## config.mk

```make
export PLATFORM = asap7
export DESIGN_NAME = cond_flag_unit
export DESIGN_NICKNAME = d
export VERILOG_FILES = /design/src/rtl/cond_flag_unit_pkg.sv /design/src/rtl/cond_flag_unit_cond_check.sv /design/src/rtl/cond_flag_unit.sv
export SDC_FILE = /design/constraint.sdc
export NUM_CORES = 1
export LEC_CHECK = 0
export ABC_AREA = 0
export ABC_CLOCK_PERIOD_IN_PS = 656
export BUFFER_PORTS_ARGS = -buffer_cell BUFx2_ASAP7_75t_R
export CORE_MARGIN = 2
export CORE_UTILIZATION = 54
export CORNER = WC
export DETAILED_ROUTE_END_ITERATION = 16
export PLACE_DENSITY = 0.83
export SKIP_LAST_GASP = 1
export SLEW_MARGIN = 20
export SYNTH_ARGS = -nofsm -noshare
export SYNTH_HDL_FRONTEND = slang
export SYNTH_SLANG_ARGS = --single-unit
```

## constraint.sdc

```tcl
# times in ps, capacitances in fF
create_clock -name clk -period 656 [get_ports clk]
set_input_delay 65.6 -clock clk [delete_from_list [all_inputs] [get_ports clk]]
set_output_delay 65.6 -clock clk [all_outputs]
set_load 1 [all_outputs]
```

## src/rtl/cond_flag_unit_pkg.sv

```systemverilog
// Shared definitions for the conditional-execution / status-flag stage.
//   - COND_*   : 4-bit ARM condition-code encodings (instruction bits [31:28])
//   - FLAG_*   : bit positions of N, Z, C, V inside the {N,Z,C,V} flag vector
//   - FLAGW_*  : bit positions inside the decoder's FlagW request
package cond_flag_unit_pkg;

    localparam logic [3:0] COND_EQ = 4'b0000;
    localparam logic [3:0] COND_NE = 4'b0001;
    localparam logic [3:0] COND_CS = 4'b0010;
    localparam logic [3:0] COND_CC = 4'b0011;
    localparam logic [3:0] COND_MI = 4'b0100;
    localparam logic [3:0] COND_PL = 4'b0101;
    localparam logic [3:0] COND_VS = 4'b0110;
    localparam logic [3:0] COND_VC = 4'b0111;
    localparam logic [3:0] COND_HI = 4'b1000;
    localparam logic [3:0] COND_LS = 4'b1001;
    localparam logic [3:0] COND_GE = 4'b1010;
    localparam logic [3:0] COND_LT = 4'b1011;
    localparam logic [3:0] COND_GT = 4'b1100;
    localparam logic [3:0] COND_LE = 4'b1101;
    localparam logic [3:0] COND_AL = 4'b1110;
    localparam logic [3:0] COND_NV = 4'b1111;

    localparam int FLAG_N = 3;
    localparam int FLAG_Z = 2;
    localparam int FLAG_C = 1;
    localparam int FLAG_V = 0;

    localparam int FLAGW_NZ = 1;
    localparam int FLAGW_CV = 0;

endpackage

```

## src/rtl/cond_flag_unit_cond_check.sv

```systemverilog
// cond_check: purely combinational condition-code evaluator.
//   Cond   in  4  instruction condition field
//   Flags  in  4  {N,Z,C,V} to test against
//   CondEx out 1  1 when the condition holds
module cond_check
    import cond_flag_unit_pkg::*;
(
    input  logic [3:0] Cond,
    input  logic [3:0] Flags,
    output logic       CondEx
);

    logic flag_n;
    logic flag_z;
    logic flag_c;
    logic flag_v;
    logic ge;

    assign flag_n = Flags[FLAG_N];
    assign flag_z = Flags[FLAG_Z];
    assign flag_c = Flags[FLAG_C];
    assign flag_v = Flags[FLAG_V];
    assign ge     = (flag_n == flag_v);

    always_comb begin
        CondEx = 1'b0;
        case (Cond)
            COND_EQ: CondEx = flag_z;
            COND_NE: CondEx = ~flag_z;
            COND_CS: CondEx = flag_c;
            COND_CC: CondEx = ~flag_c;
            COND_MI: CondEx = flag_n;
            COND_PL: CondEx = ~flag_n;
            COND_VS: CondEx = flag_v;
            COND_VC: CondEx = ~flag_v;
            COND_HI: CondEx = flag_c & ~flag_z;
            COND_LS: CondEx = ~flag_c | flag_z;
            COND_GE: CondEx = ge;
            COND_LT: CondEx = ~ge;
            COND_GT: CondEx = ~flag_z & ge;
            COND_LE: CondEx = flag_z | ~ge;
            COND_AL: CondEx = 1'b1;
            COND_NV: CondEx = 1'b0;
            default: CondEx = 1'b0;
        endcase
    end

endmodule

```

## src/rtl/cond_flag_unit.sv

```systemverilog
// cond_flag_unit: holds the NZCV register, evaluates the instruction's
// condition against it and gates the decoder's raw enables.
//   clk, reset (async active-low)
//   instr_valid, stall           : instruction accept handshake
//   Cond, ALUFlags               : condition field and ALU {N,Z,C,V}
//   PCS, RegW, MemW, FlagW, NoWrite : raw decoder requests
//   PCSrc, RegWrite, MemWrite    : gated enables (combinational)
//   CondEx                       : condition result against registered Flags
//   Flags                        : architectural {N,Z,C,V}
//   exec_cnt, skip_cnt           : saturating debug counters
module cond_flag_unit
    import cond_flag_unit_pkg::*;
#(
    parameter int CNT_W = 16
) (
    input  logic             clk,
    input  logic             reset,
    input  logic             instr_valid,
    input  logic             stall,
    input  logic [3:0]       Cond,
    input  logic [3:0]       ALUFlags,
    input  logic             PCS,
    input  logic [1:0]       RegW,
    input  logic             MemW,
    input  logic [1:0]       FlagW,
    input  logic             NoWrite,
    output logic             PCSrc,
    output logic [1:0]       RegWrite,
    output logic             MemWrite,
    output logic             CondEx,
    output logic [3:0]       Flags,
    output logic [CNT_W-1:0] exec_cnt,
    output logic [CNT_W-1:0] skip_cnt
);

    localparam logic [CNT_W-1:0] CNT_MAX = {CNT_W{1'b1}};

    logic [3:0]       flags_reg;
    logic [3:0]       flags_next;
    logic [CNT_W-1:0] exec_cnt_reg;
    logic [CNT_W-1:0] exec_cnt_next;
    logic [CNT_W-1:0] skip_cnt_reg;
    logic [CNT_W-1:0] skip_cnt_next;
    logic             accept;
    logic             go;

    // Condition is always evaluated against the registered flags, so an
    // instruction that writes flags sees the old values for its own test.
    cond_check u_cond_check (
        .Cond   (Cond),
        .Flags  (flags_reg),
        .CondEx (CondEx)
    );

    // reset is folded in so the gated outputs are forced low while held in reset.
    assign accept = reset & instr_valid & ~stall;
    assign go     = accept & CondEx;

    assign PCSrc    = PCS & go;
    assign MemWrite = MemW & go;
    assign RegWrite = RegW & {2{go & ~NoWrite}};

    // Each FlagW bit owns one flag pair; an unselected pair keeps its value.
    assign flags_next[FLAG_N:FLAG_Z] = (go & FlagW[FLAGW_NZ]) ? ALUFlags[FLAG_N:FLAG_Z]
                                                               : flags_reg[FLAG_N:FLAG_Z];
    assign flags_next[FLAG_C:FLAG_V] = (go & FlagW[FLAGW_CV]) ? ALUFlags[FLAG_C:FLAG_V]
                                                               : flags_reg[FLAG_C:FLAG_V];

    always_comb begin
        exec_cnt_next = exec_cnt_reg;
        skip_cnt_next = skip_cnt_reg;
        if (accept) begin
            if (CondEx) begin
                if (exec_cnt_reg != CNT_MAX) exec_cnt_next = exec_cnt_reg + 1'b1;
            end else begin
                if (skip_cnt_reg != CNT_MAX) skip_cnt_next = skip_cnt_reg + 1'b1;
            end
        end
    end

    always_ff @(posedge clk or negedge reset) begin
        if (!reset) begin
            flags_reg    <= 4'b0000;
            exec_cnt_reg <= '0;
            skip_cnt_reg <= '0;
        end else begin
            flags_reg    <= flags_next;
            exec_cnt_reg <= exec_cnt_next;
            skip_cnt_reg <= skip_cnt_next;
        end
    end

    assign Flags    = flags_reg;
    assign exec_cnt = exec_cnt_reg;
    assign skip_cnt = skip_cnt_reg;

endmodule

```

Yosys cells after proc, flatten, opt, wreduce, memory -nomap -nowiden --
Cells that the tools add are included.
Storage, ports and cells: bits in registers 36, input bits 19, logic and storage cells 49, output and inout port bits 41
Cells by class: bitwise logic cells 21, multiplexer cells 1, reduce and logical (&&, ||, !) cells 3, equality and inequality tests 18, add/sub/neg operators 2
Operators with widths (count):
- 16-bit by 1-bit adder with 16-bit output (second input constant) | 2
- 4-bit == test (second input constant) | 8
- 16-bit inequality test (second input constant) | 2
- 4-bit by 3-bit == test with 1-bit output (second input constant) | 4
- 1-bit case mux with 16 select lines | 1
- 1-bit AND | 10
- 4-bit by 2-bit == test with 1-bit output (second input constant) | 2
- 1-bit NOT | 8
- 3-bit AND reduction | 2
- 4-bit by 1-bit == test with 1-bit output (second input constant) | 1
- 4-bit logical NOT | 1
- 2-bit AND | 1
- 1-bit bitwise OR | 2
- 1-bit == test | 1

Longest topological paths before layout --
Gate-level depths: netlist of run 1.
depth after elaboration 7, gate-level depth with buffers 10, gate-level depth less buffers 8

By module --
A second synthesis of run 1 with hierarchy kept.
Second synthesis, totals: cell total of the unflattened synthesis 217, area total of the unflattened synthesis 30.939 um^2
By module, submodules not included:
- cond_flag_unit | times used 1, area an instance 27.819 um^2, seq. area each 13.647 um^2, cells an instance 188
- cond_check | times used 1, area an instance 3.120 um^2, seq. area each 0.000 um^2, cells an instance 29

Worst setup path before layout of run 1 --
No wires, ideal clock.
path type flip-flop to flip-flop, start register exec_cnt_reg[0], in the netlist exec_cnt[0], end register exec_cnt_reg[14], in the netlist exec_cnt[14], arrival 506.3 ps, slack 134.6 ps, path buffers 0, setup time 15.1 ps, data required time 640.9 ps, stages on the path, launching flop included 8, clock period less this slack 521.4 ps, cells stage by stage DFFASRHQNx1 -> OR5x1 -> OR4x1 -> OR4x1 -> OR3x1 -> OR5x1 -> INVx1 -> AOI22x1
Between the ends: word-level cells in the longest chain between the ends 2, elaborated cells between the ends (all ways) 3, those cells by class 1 x add/sub; 1 x eq/ne; 1 x reduce/logical
RTL lines:
- start, declared | RTL line cond_flag_unit.sv:40 | logic [CNT_W-1:0] exec_cnt_reg;
- start signal, assigned | RTL line cond_flag_unit.sv:88 | exec_cnt_reg <= exec_cnt_next;
- branches (longest 2 deep; another with 16-bit by 1-bit adder with 16-bit output)
Several ways; the timed one is not identified. A chain may end at the register's enable or synchronous reset.

Worst setup path after layout of run 1 --
start register flags_reg[2], in the netlist Flags[2], end output RegWrite[0]
Between the ends: word-level cells in the longest chain between the ends 6, elaborated cells between the ends (all ways) 9, those cells by class 1 x mux; 8 x bitwise
RTL lines:
- start, declared | RTL line cond_flag_unit.sv:38 | logic [3:0] flags_reg;
- start signal, assigned | RTL line cond_flag_unit.sv:87 | flags_reg <= flags_next;
- 1-bit NOT | RTL line cond_flag_unit_cond_check.sv:29, cond_flag_unit_cond_check.sv:36, cond_flag_unit_cond_check.sv:40
- 1-bit AND, on equally long branches | RTL line cond_flag_unit_cond_check.sv:40, cond_flag_unit_cond_check.sv:36
- 1-bit case mux with 16 select lines * | RTL line cond_flag_unit_cond_check.sv:27 | case (Cond)
- 1-bit AND * | RTL line cond_flag_unit.sv:57 | assign go = accept & CondEx;
- 1-bit AND * | RTL line cond_flag_unit.sv:61 | assign RegWrite = RegW & {2{go & ~NoWrite}};
- 2-bit AND * | RTL line cond_flag_unit.sv:61
- end, declared | RTL line cond_flag_unit.sv:28 | output logic [1:0] RegWrite,
Every way passes the cells marked *; elsewhere a longest branch is shown, timed or not.

==> results.json, run 1 <==
{
  "hold_buffers": 0,
  "synthArstFlopShare_pct": 100,
  "wirelength_microns": 689,
  "reg2reg_slack_ps": 82,
  "cts_sinks": 36,
  "die_w_microns": 11.6,
  "clk_latency_ps": 79,
  "drive_gt1_share_pct": 34.5,
  "hp-class": "in -> async",
  "grt_pass1_wl_microns": 1080,
  "htreeDepth": 2,
  "internal_power_uw": 100,
  "grt_pass1_vias": 2287,
  "final-hold-violation-count": 0,
  "max_cap_violations": 0,
  "crit_chain": "INVx1 -> OR4x1 -> OR3x1 -> AND4x1 -> AND2x2 -> INVx1 -> AND2x2 -> AND3x1 -> BUFx2",
  "synth_seq_cells": 36,
  "fill_cells": 326,
  "critPathArrivalTime_ps": 566,
  "port_buffers": 59,
  "grt_remaining_overflow": 0,
  "ys.flop_type": "DFFASRHQNx1",
  "layout_setup_ws_ps": 24.2,
  "min_period_ps": 632,
  "fin_cells": 384,
  "area_growth_pct": 26.1,
  "swShare_pct": 35.6,
  "finalClockSkew_ps": 8.78,
  "p_per_area_nw_per_um2": 3940,
  "pwr-share-comb_pct": 40.3,
  "die-height_microns": 11.6,
  "path_clk_slew_ps": 53,
  "dieArea_sq_um": 135,
  "post-route-period-util_pct": 96.3,
  "route.detailed.drc": 0,
  "max_freq_mhz": 1580,
  "wl_per_cell_microns": 1.79,
  "start_kind": "flop",
  "final_nets": 348,
  "tritoncts": "done",
  "rsz0062_at_grt": "no",
  "antenna_cells": 0,
  "syn_inst": 230,
  "dpl.hpwl_microns": 545,
  "worstReg2RegStart": "Flags[3]$_DFFE_PN0P_",
  "grtUsageTotal_pct": 6.07,
  "grt_max_degree": 37,
  "synth_area_sq_um": 31.4,
  "setup_viol": 0,
  "worst_pin_slew_ps": 146,
  "max_stage_delay_ps": 113,
  "ys_seq_area_share_pct": 43.4,
  "wl_m2_microns": 235,
  "worstPathMaxFanout": 10,
  "p_leak_nw": 402,
  "clkPwrFrac_pct": 18.2,
  "start_util_pct": 57.1,
  "numCtsBuffers": 5,
  "core_sq_um": 55.1,
  "rr_worst_depth": 9,
  "ir_worst_vdd_uv": 1070,
  "avgSynthCellArea_sq_um": 0.137,
  "m3_length_microns": 340,
  "route.vias.total": 2480,
  "gp_congestion": 0.544,
  "critPathCaptureType": "output port",
  "pwr-share-seq_pct": 41.5,
  "vias_per_cell": 6.46,
  "pre_cts_ws_ps": 87.6,
  "clock_path_buffers": 2,
  "required_ps": 590,
  "drt_iter0_drc": 111,
  "fin_setup_tns_ps": 0,
  "synth.lib_cells_used.distinct": 24,
  "drt_pass1_iterations": 4,
  "ant_nets": 0,
  "pin_count": 60,
  "slowest_stage": "DFFASRHQNx1",
  "placementRows": 27,
  "ctsResizeCount": 0,
  "p_sw_uw": 55.7,
  "wl_m4_microns": 72,
  "status": "complete, no violations",
  "r2r-end": "skip_cnt[10]$_DFFE_PN0P_",
  "post-cts-setup-buffer-count": 0,
  "power.total_uw": 156,
  "drv_slew": 0,
  "root_buffer": "BUFx2",
  "dp_cells": 373,
  "crit_type": "reg -> out",
  "ys_warn_count": 1,
  "slew_headroom_pct": 54.4
}
routing by layer:
layer | GRT usage, % | vias to the layer above | part of all wire [%]
M1 | - | 932 | -
M5 | 2.32 | 0 | 5.8
M4 | 2.70 | 45 | 10
M2 | 12.1 | 1331 | 34
M6 | 0 | 0 | 0
M3 | 12.4 | 172 | 49
M7 | 0 | - | 0
cells by family (layout without fill, tap and decap cells):
family | count (synthesis) | after routing | synth area share, %
AO/OA/AOI/OAI | 18 | 18 | 6.07
XOR/XNOR | 26 | 26 | 13.3
AND/OR/NAND/NOR | 95 | 95 | 28.8
buffers and inverters | 54 | 119 | 8.25
other | 1 | 36 | 0.139
flip-flops | 36 | 36 | 43.4
cell type report:
type / instances / area, sq um / area share (%)
Timing Repair Buffer: 65 / 5.00 / 12.6
Clock buffer: 8 / 0.685 / 1.73
Multi-Input combinational cell: 139 / 15.2 / 38.2
Tap cell: 54 / 1.57 / 3.97
Inverter: 46 / 2.01 / 5.07
Tie cell: 36 / 1.57 / 3.97
Sequential cell: 36 / 13.6 / 34.4
synthesized netlist by cell type, types with 2 or more instances:
library cell,n,share of area (%)
AO21x1,4,1.1
AOI21x1,2,0.74
DFFASRHQNx1,36,43
OR3x1,31,8.6
NAND2x1,7,1.9
INVx1,46,6.4
BUFx2,8,1.9
XNOR2x2,23,12
NOR2x1,4,1.1
OR4x1,22,7.1
OA21x2,7,2.3
AND2x2,7,1.9
XOR2x2,2,1.0
AND3x1,7,1.9
OR5x1,6,2.2
OAI21x1,4,1.5
AND4x1,7,2.3
power groups by stage:
stage | clock (mW) | sequential [mW] | combinational [mW]
after floorplan | 0 | 0.0650 | 0.0432
after global placement | 0 | 0.0662 | 0.0609
after detailed placement | 0 | 0.0666 | 0.0616
after CTS | 0.0287 | 0.0653 | 0.0618
after global routing | 0.0301 | 0.0655 | 0.0663
final | 0.0285 | 0.0648 | 0.0630
worst max-delay path, delay by kind of cell, from the launching register on:
| kind | cells | cell delay [ps] |
|---|---|---|
| and+or+nand+nor | 6 | 253 |
| buffers and inverters | 3 | 121 |
| DFF | 1 | 113 |
stage by stage:
step	util, %	instance area [sq um]	hold slack (ps)
CTS	71.1	39.2	43.5
detailed placement	69.8	38.5	89.1
finish	72.0	39.7	2.64
global route	72.0	39.7	0.686
global placement	69.8	38.5	87.2
floorplan	-	33.0	37.4
how the worst max path moves through the flow:
stage | slack [ps] | cells after the start | to | from
floorplan | 135 | 7 | exec_cnt[14]$_DFFE_PN0P_ | exec_cnt[0]$_DFFE_PN0P_
global placement | 94 | 9 | skip_cnt[6]$_DFFE_PN0P_ | Flags[0]$_DFFE_PN0P_
detailed placement | 88 | 9 | skip_cnt[10]$_DFFE_PN0P_ | Flags[0]$_DFFE_PN0P_
CTS | 15 | 9 | RegWrite[1] | Flags[0]$_DFFE_PN0P_
global route | 0.9 | 9 | RegWrite[1] | Flags[2]$_DFFE_PN0P_
finish | 24 | 9 | RegWrite[0] | Flags[2]$_DFFE_PN0P_
cells in the final DEF, fill, tap and decap left out, types with 6 or more instances in the layout:
| cell type | synthesis | routed |
|---|---|---|
| BUFx2 | 8 | 70 |
| AND2x2 | 7 | 7 |
| AND3x1 | 7 | 7 |
| TIEHIx1 | 1 | 36 |
| DFFASRHQNx1 | 36 | 36 |
| OA21x2 | 7 | 7 |
| OR4x1 | 22 | 22 |
| NAND2x1 | 7 | 7 |
| AND4x1 | 7 | 7 |
| OR3x1 | 31 | 31 |
| INVx1 | 46 | 46 |
| XNOR2x2 | 23 | 23 |
| OR5x1 | 6 | 6 |
Note: power is estimated with default switching activity, not from simulation.
==> run 2: changes to the inputs <==
SYNTH_HIERARCHICAL = 1   (was not set)
SYNTH_MINIMUM_KEEP_SIZE = 0   (was not set)
==> results.json, run 2 <==
{
  "status": "complete, no violations",
  "synth_seq_cells": 36,
  "crit_family": "simple AND/OR/NAND/NOR gates",
  "final_common_cell": "BUFx2",
  "grt_pass1_wl_microns": 1070,
  "ys_seq_area_share_pct": 44.1,
  "drive_gt1_share_pct": 35.6,
  "yosysTopAreaCell": "DFFASRHQNx1",
  "placementRows": 27,
  "route.detailed.drc": 0,
  "die_w_microns": 11.6,
  "slowest_stage": "DFFASRHQNx1",
  "power.total_uw": 167,
  "rr_worst_depth": 10,
  "cts_sinks": 36,
  "drt_pass1_iterations": 3,
  "critPathCaptureType": "output port",
  "ant_nets": 0,
  "core_sq_um": 54.7,
  "crit_type": "reg -> out",
  "multi_input_area_sq_um": 14.7,
  "grtUsageTotal_pct": 6.08,
  "drv_slew": 0,
  "required_ps": 590,
  "wl_m2_microns": 216,
  "avgSynthCellArea_sq_um": 0.143,
  "critPathArrivalTime_ps": 562,
  "tritoncts": "done",
  "drt_iter0_drc": 71,
  "m3_length_microns": 345,
  "grt_pass1_vias": 2184,
  "dpl.hpwl_microns": 551,
  "antenna_cells": 0,
  "setup_viol": 0,
  "ir_worst_vdd_uv": 1260,
  "start_kind": "flop",
  "synth_area_sq_um": 30.9,
  "reg2reg_slack_ps": 31,
  "yosys-top-cells-area": "DFFASRHQNx1 44%, XNOR2x2 9.3%, INVx1 6.5%, OR4x1 4.9%, OR3x1 3.1%",
  "p_leak_nw": 384,
  "wl_per_cell_microns": 1.79,
  "hp-class": "in -> async",
  "crit_chain": "INVx1 -> XNOR2x1 -> OR3x1 -> OA211x2 -> OA21x2 -> AO211x2 -> AND4x2 -> AND3x1 -> BUFx2",
  "wirelength_microns": 663,
  "worstPathMaxFanout": 5,
  "synth_commonest_cells": "46 x INVx1, 36 x DFFASRHQNx1, 18 x XNOR2x2, 15 x OR4x1, 11 x OR3x1",
  "fill_cells": 311,
  "worstReg2RegStart": "Flags[0]$_DFFE_PN0P_",
  "final_nets": 335,
  "wl_m4_microns": 67,
  "syn_inst": 217,
  "grt_remaining_overflow": 0,
  "fin_setup_tns_ps": 0,
  "rsz0062_at_grt": "no",
  "max_stage_delay_ps": 99,
  "numCtsBuffers": 5,
  "slew_headroom_pct": 60.2,
  "clk_latency_ps": 81,
  "grt_max_degree": 37,
  "root_buffer": "BUFx2",
  "post-route-period-util_pct": 95.7,
  "port_buffers": 59,
  "r2r-end": "exec_cnt[7]$_DFFE_PN0P_",
  "pin_count": 60,
  "path_buf_inv": 2,
  "ys_warn_count": 33,
  "min_period_ps": 628,
  "finalClockSkew_ps": 8.54,
  "max_cap_violations": 0,
  "vias_per_cell": 6.27,
  "htreeDepth": 2,
  "ys.flop_type": "DFFASRHQNx1",
  "layout_common_cells": "66 x BUFx2, 46 x INVx1, 36 x DFFASRHQNx1, 36 x TIEHIx1, 18 x XNOR2x2",
  "final-hold-violation-count": 0,
  "dieArea_sq_um": 134,
  "die-height_microns": 11.6,
  "worst_pin_slew_ps": 127,
  "gp_congestion": 0.539,
  "p_per_area_nw_per_um2": 4270,
  "start_util_pct": 56.5,
  "path_clk_slew_ps": 56,
  "synth_most_common_cell": "INVx1",
  "regArea_sq_um": 13.6,
  "clock_path_buffers": 2,
  "synthArstFlopShare_pct": 100,
  "synth.lib_cells_used.distinct": 34,
  "max_freq_mhz": 1590,
  "route.vias.total": 2328,
  "yosysTopAreaCellShare_pct": 44.1,
  "area_growth_pct": 26.0
}
## run 2: through the flow
stage	std cells	setup WS, ps	area [sq um]	util [%]	hold slack (ps)
3_3_place_gp	360	63.2	37.8	69.1	88.4
6_report	371	28.3	39.0	71.2	7.55
3_5_place_dp	360	45.2	37.8	69.1	88.4
2_1_floorplan	252	65.5	32.5	-	37.4
5_1_grt	371	6.10	39.0	71.2	4.90
4_1_cts	369	28.7	38.6	70.6	20.1
## run 2: cell type report
cell class / instances / area share (%)
clock buffer: 6 / 1.46
clock inverter: 2 / 0.411
inverter: 46 / 5.16
multi-input combinational: 128 / 37.6
sequential: 36 / 35.0
tap: 54 / 4.04
tie: 36 / 4.04
timing repair buffer: 63 / 12.3
## run 2: what timing repair did
action | CTS | global route
setup buffers | 1 | 0
hold buffers | 0 | 0
setup endpoints to repair | 4 | 0
gates resized for setup | 1 | 0
## run 2: how the worst max path moves through the flow
stage                                    end                 start  cells after the start  slack, ps
global route                     RegWrite[1]  Flags[0]$_DFFE_PN0P_                      9          6
detailed placement   exec_cnt[7]$_DFFE_PN0P_  Flags[0]$_DFFE_PN0P_                     10         45
floorplan           exec_cnt[10]$_DFFE_PN0P_  Flags[3]$_DFFE_PN0P_                     11         65
CTS                              RegWrite[1]  Flags[0]$_DFFE_PN0P_                      9         29
global placement     exec_cnt[7]$_DFFE_PN0P_  Flags[3]$_DFFE_PN0P_                     10         63
finish                           RegWrite[1]  Flags[0]$_DFFE_PN0P_                      9         28
## run 2: power by group
group	switching [mW]	internal [mW]
Sequential	0.0126	0.0597
Combinational	0.0301	0.0336
Clock	0.0178	0.0123
## run 2: worst reg2reg max path: cells and delay by family (launching register included)
kind / cells / stage delay, ps
flip-flops: 1 / 99
buffers and inverters: 2 / 72
XOR/XNOR: 2 / 97
AND/OR/NAND/NOR: 3 / 214
AO/OA/AOI/OAI: 3 / 119
## run 2: metal layers
metal,global-route usage (%),vias to the layer above,part of all wire (%)
M1,-,890,-
M2,11.3,1236,33
M3,13.1,156,52
M4,2.83,46,10
M5,2.33,0,5.1
M6,0,0,0
M7,0,-,0
## run 2: logic make-up (layout without fill, tap and decap cells)
kind of cell / count (synthesis) / count (layout) / share of synthesized area (%)
and+or+nand+nor: 76 / 76 / 24.6
buffers and inverters: 52 / 117 / 8.44
DFF: 36 / 36 / 44.1
AOI/OAI and AO/OA: 31 / 31 / 11.8
xor gates and xnor gates: 21 / 21 / 11.0
other: 1 / 36 / 0.141
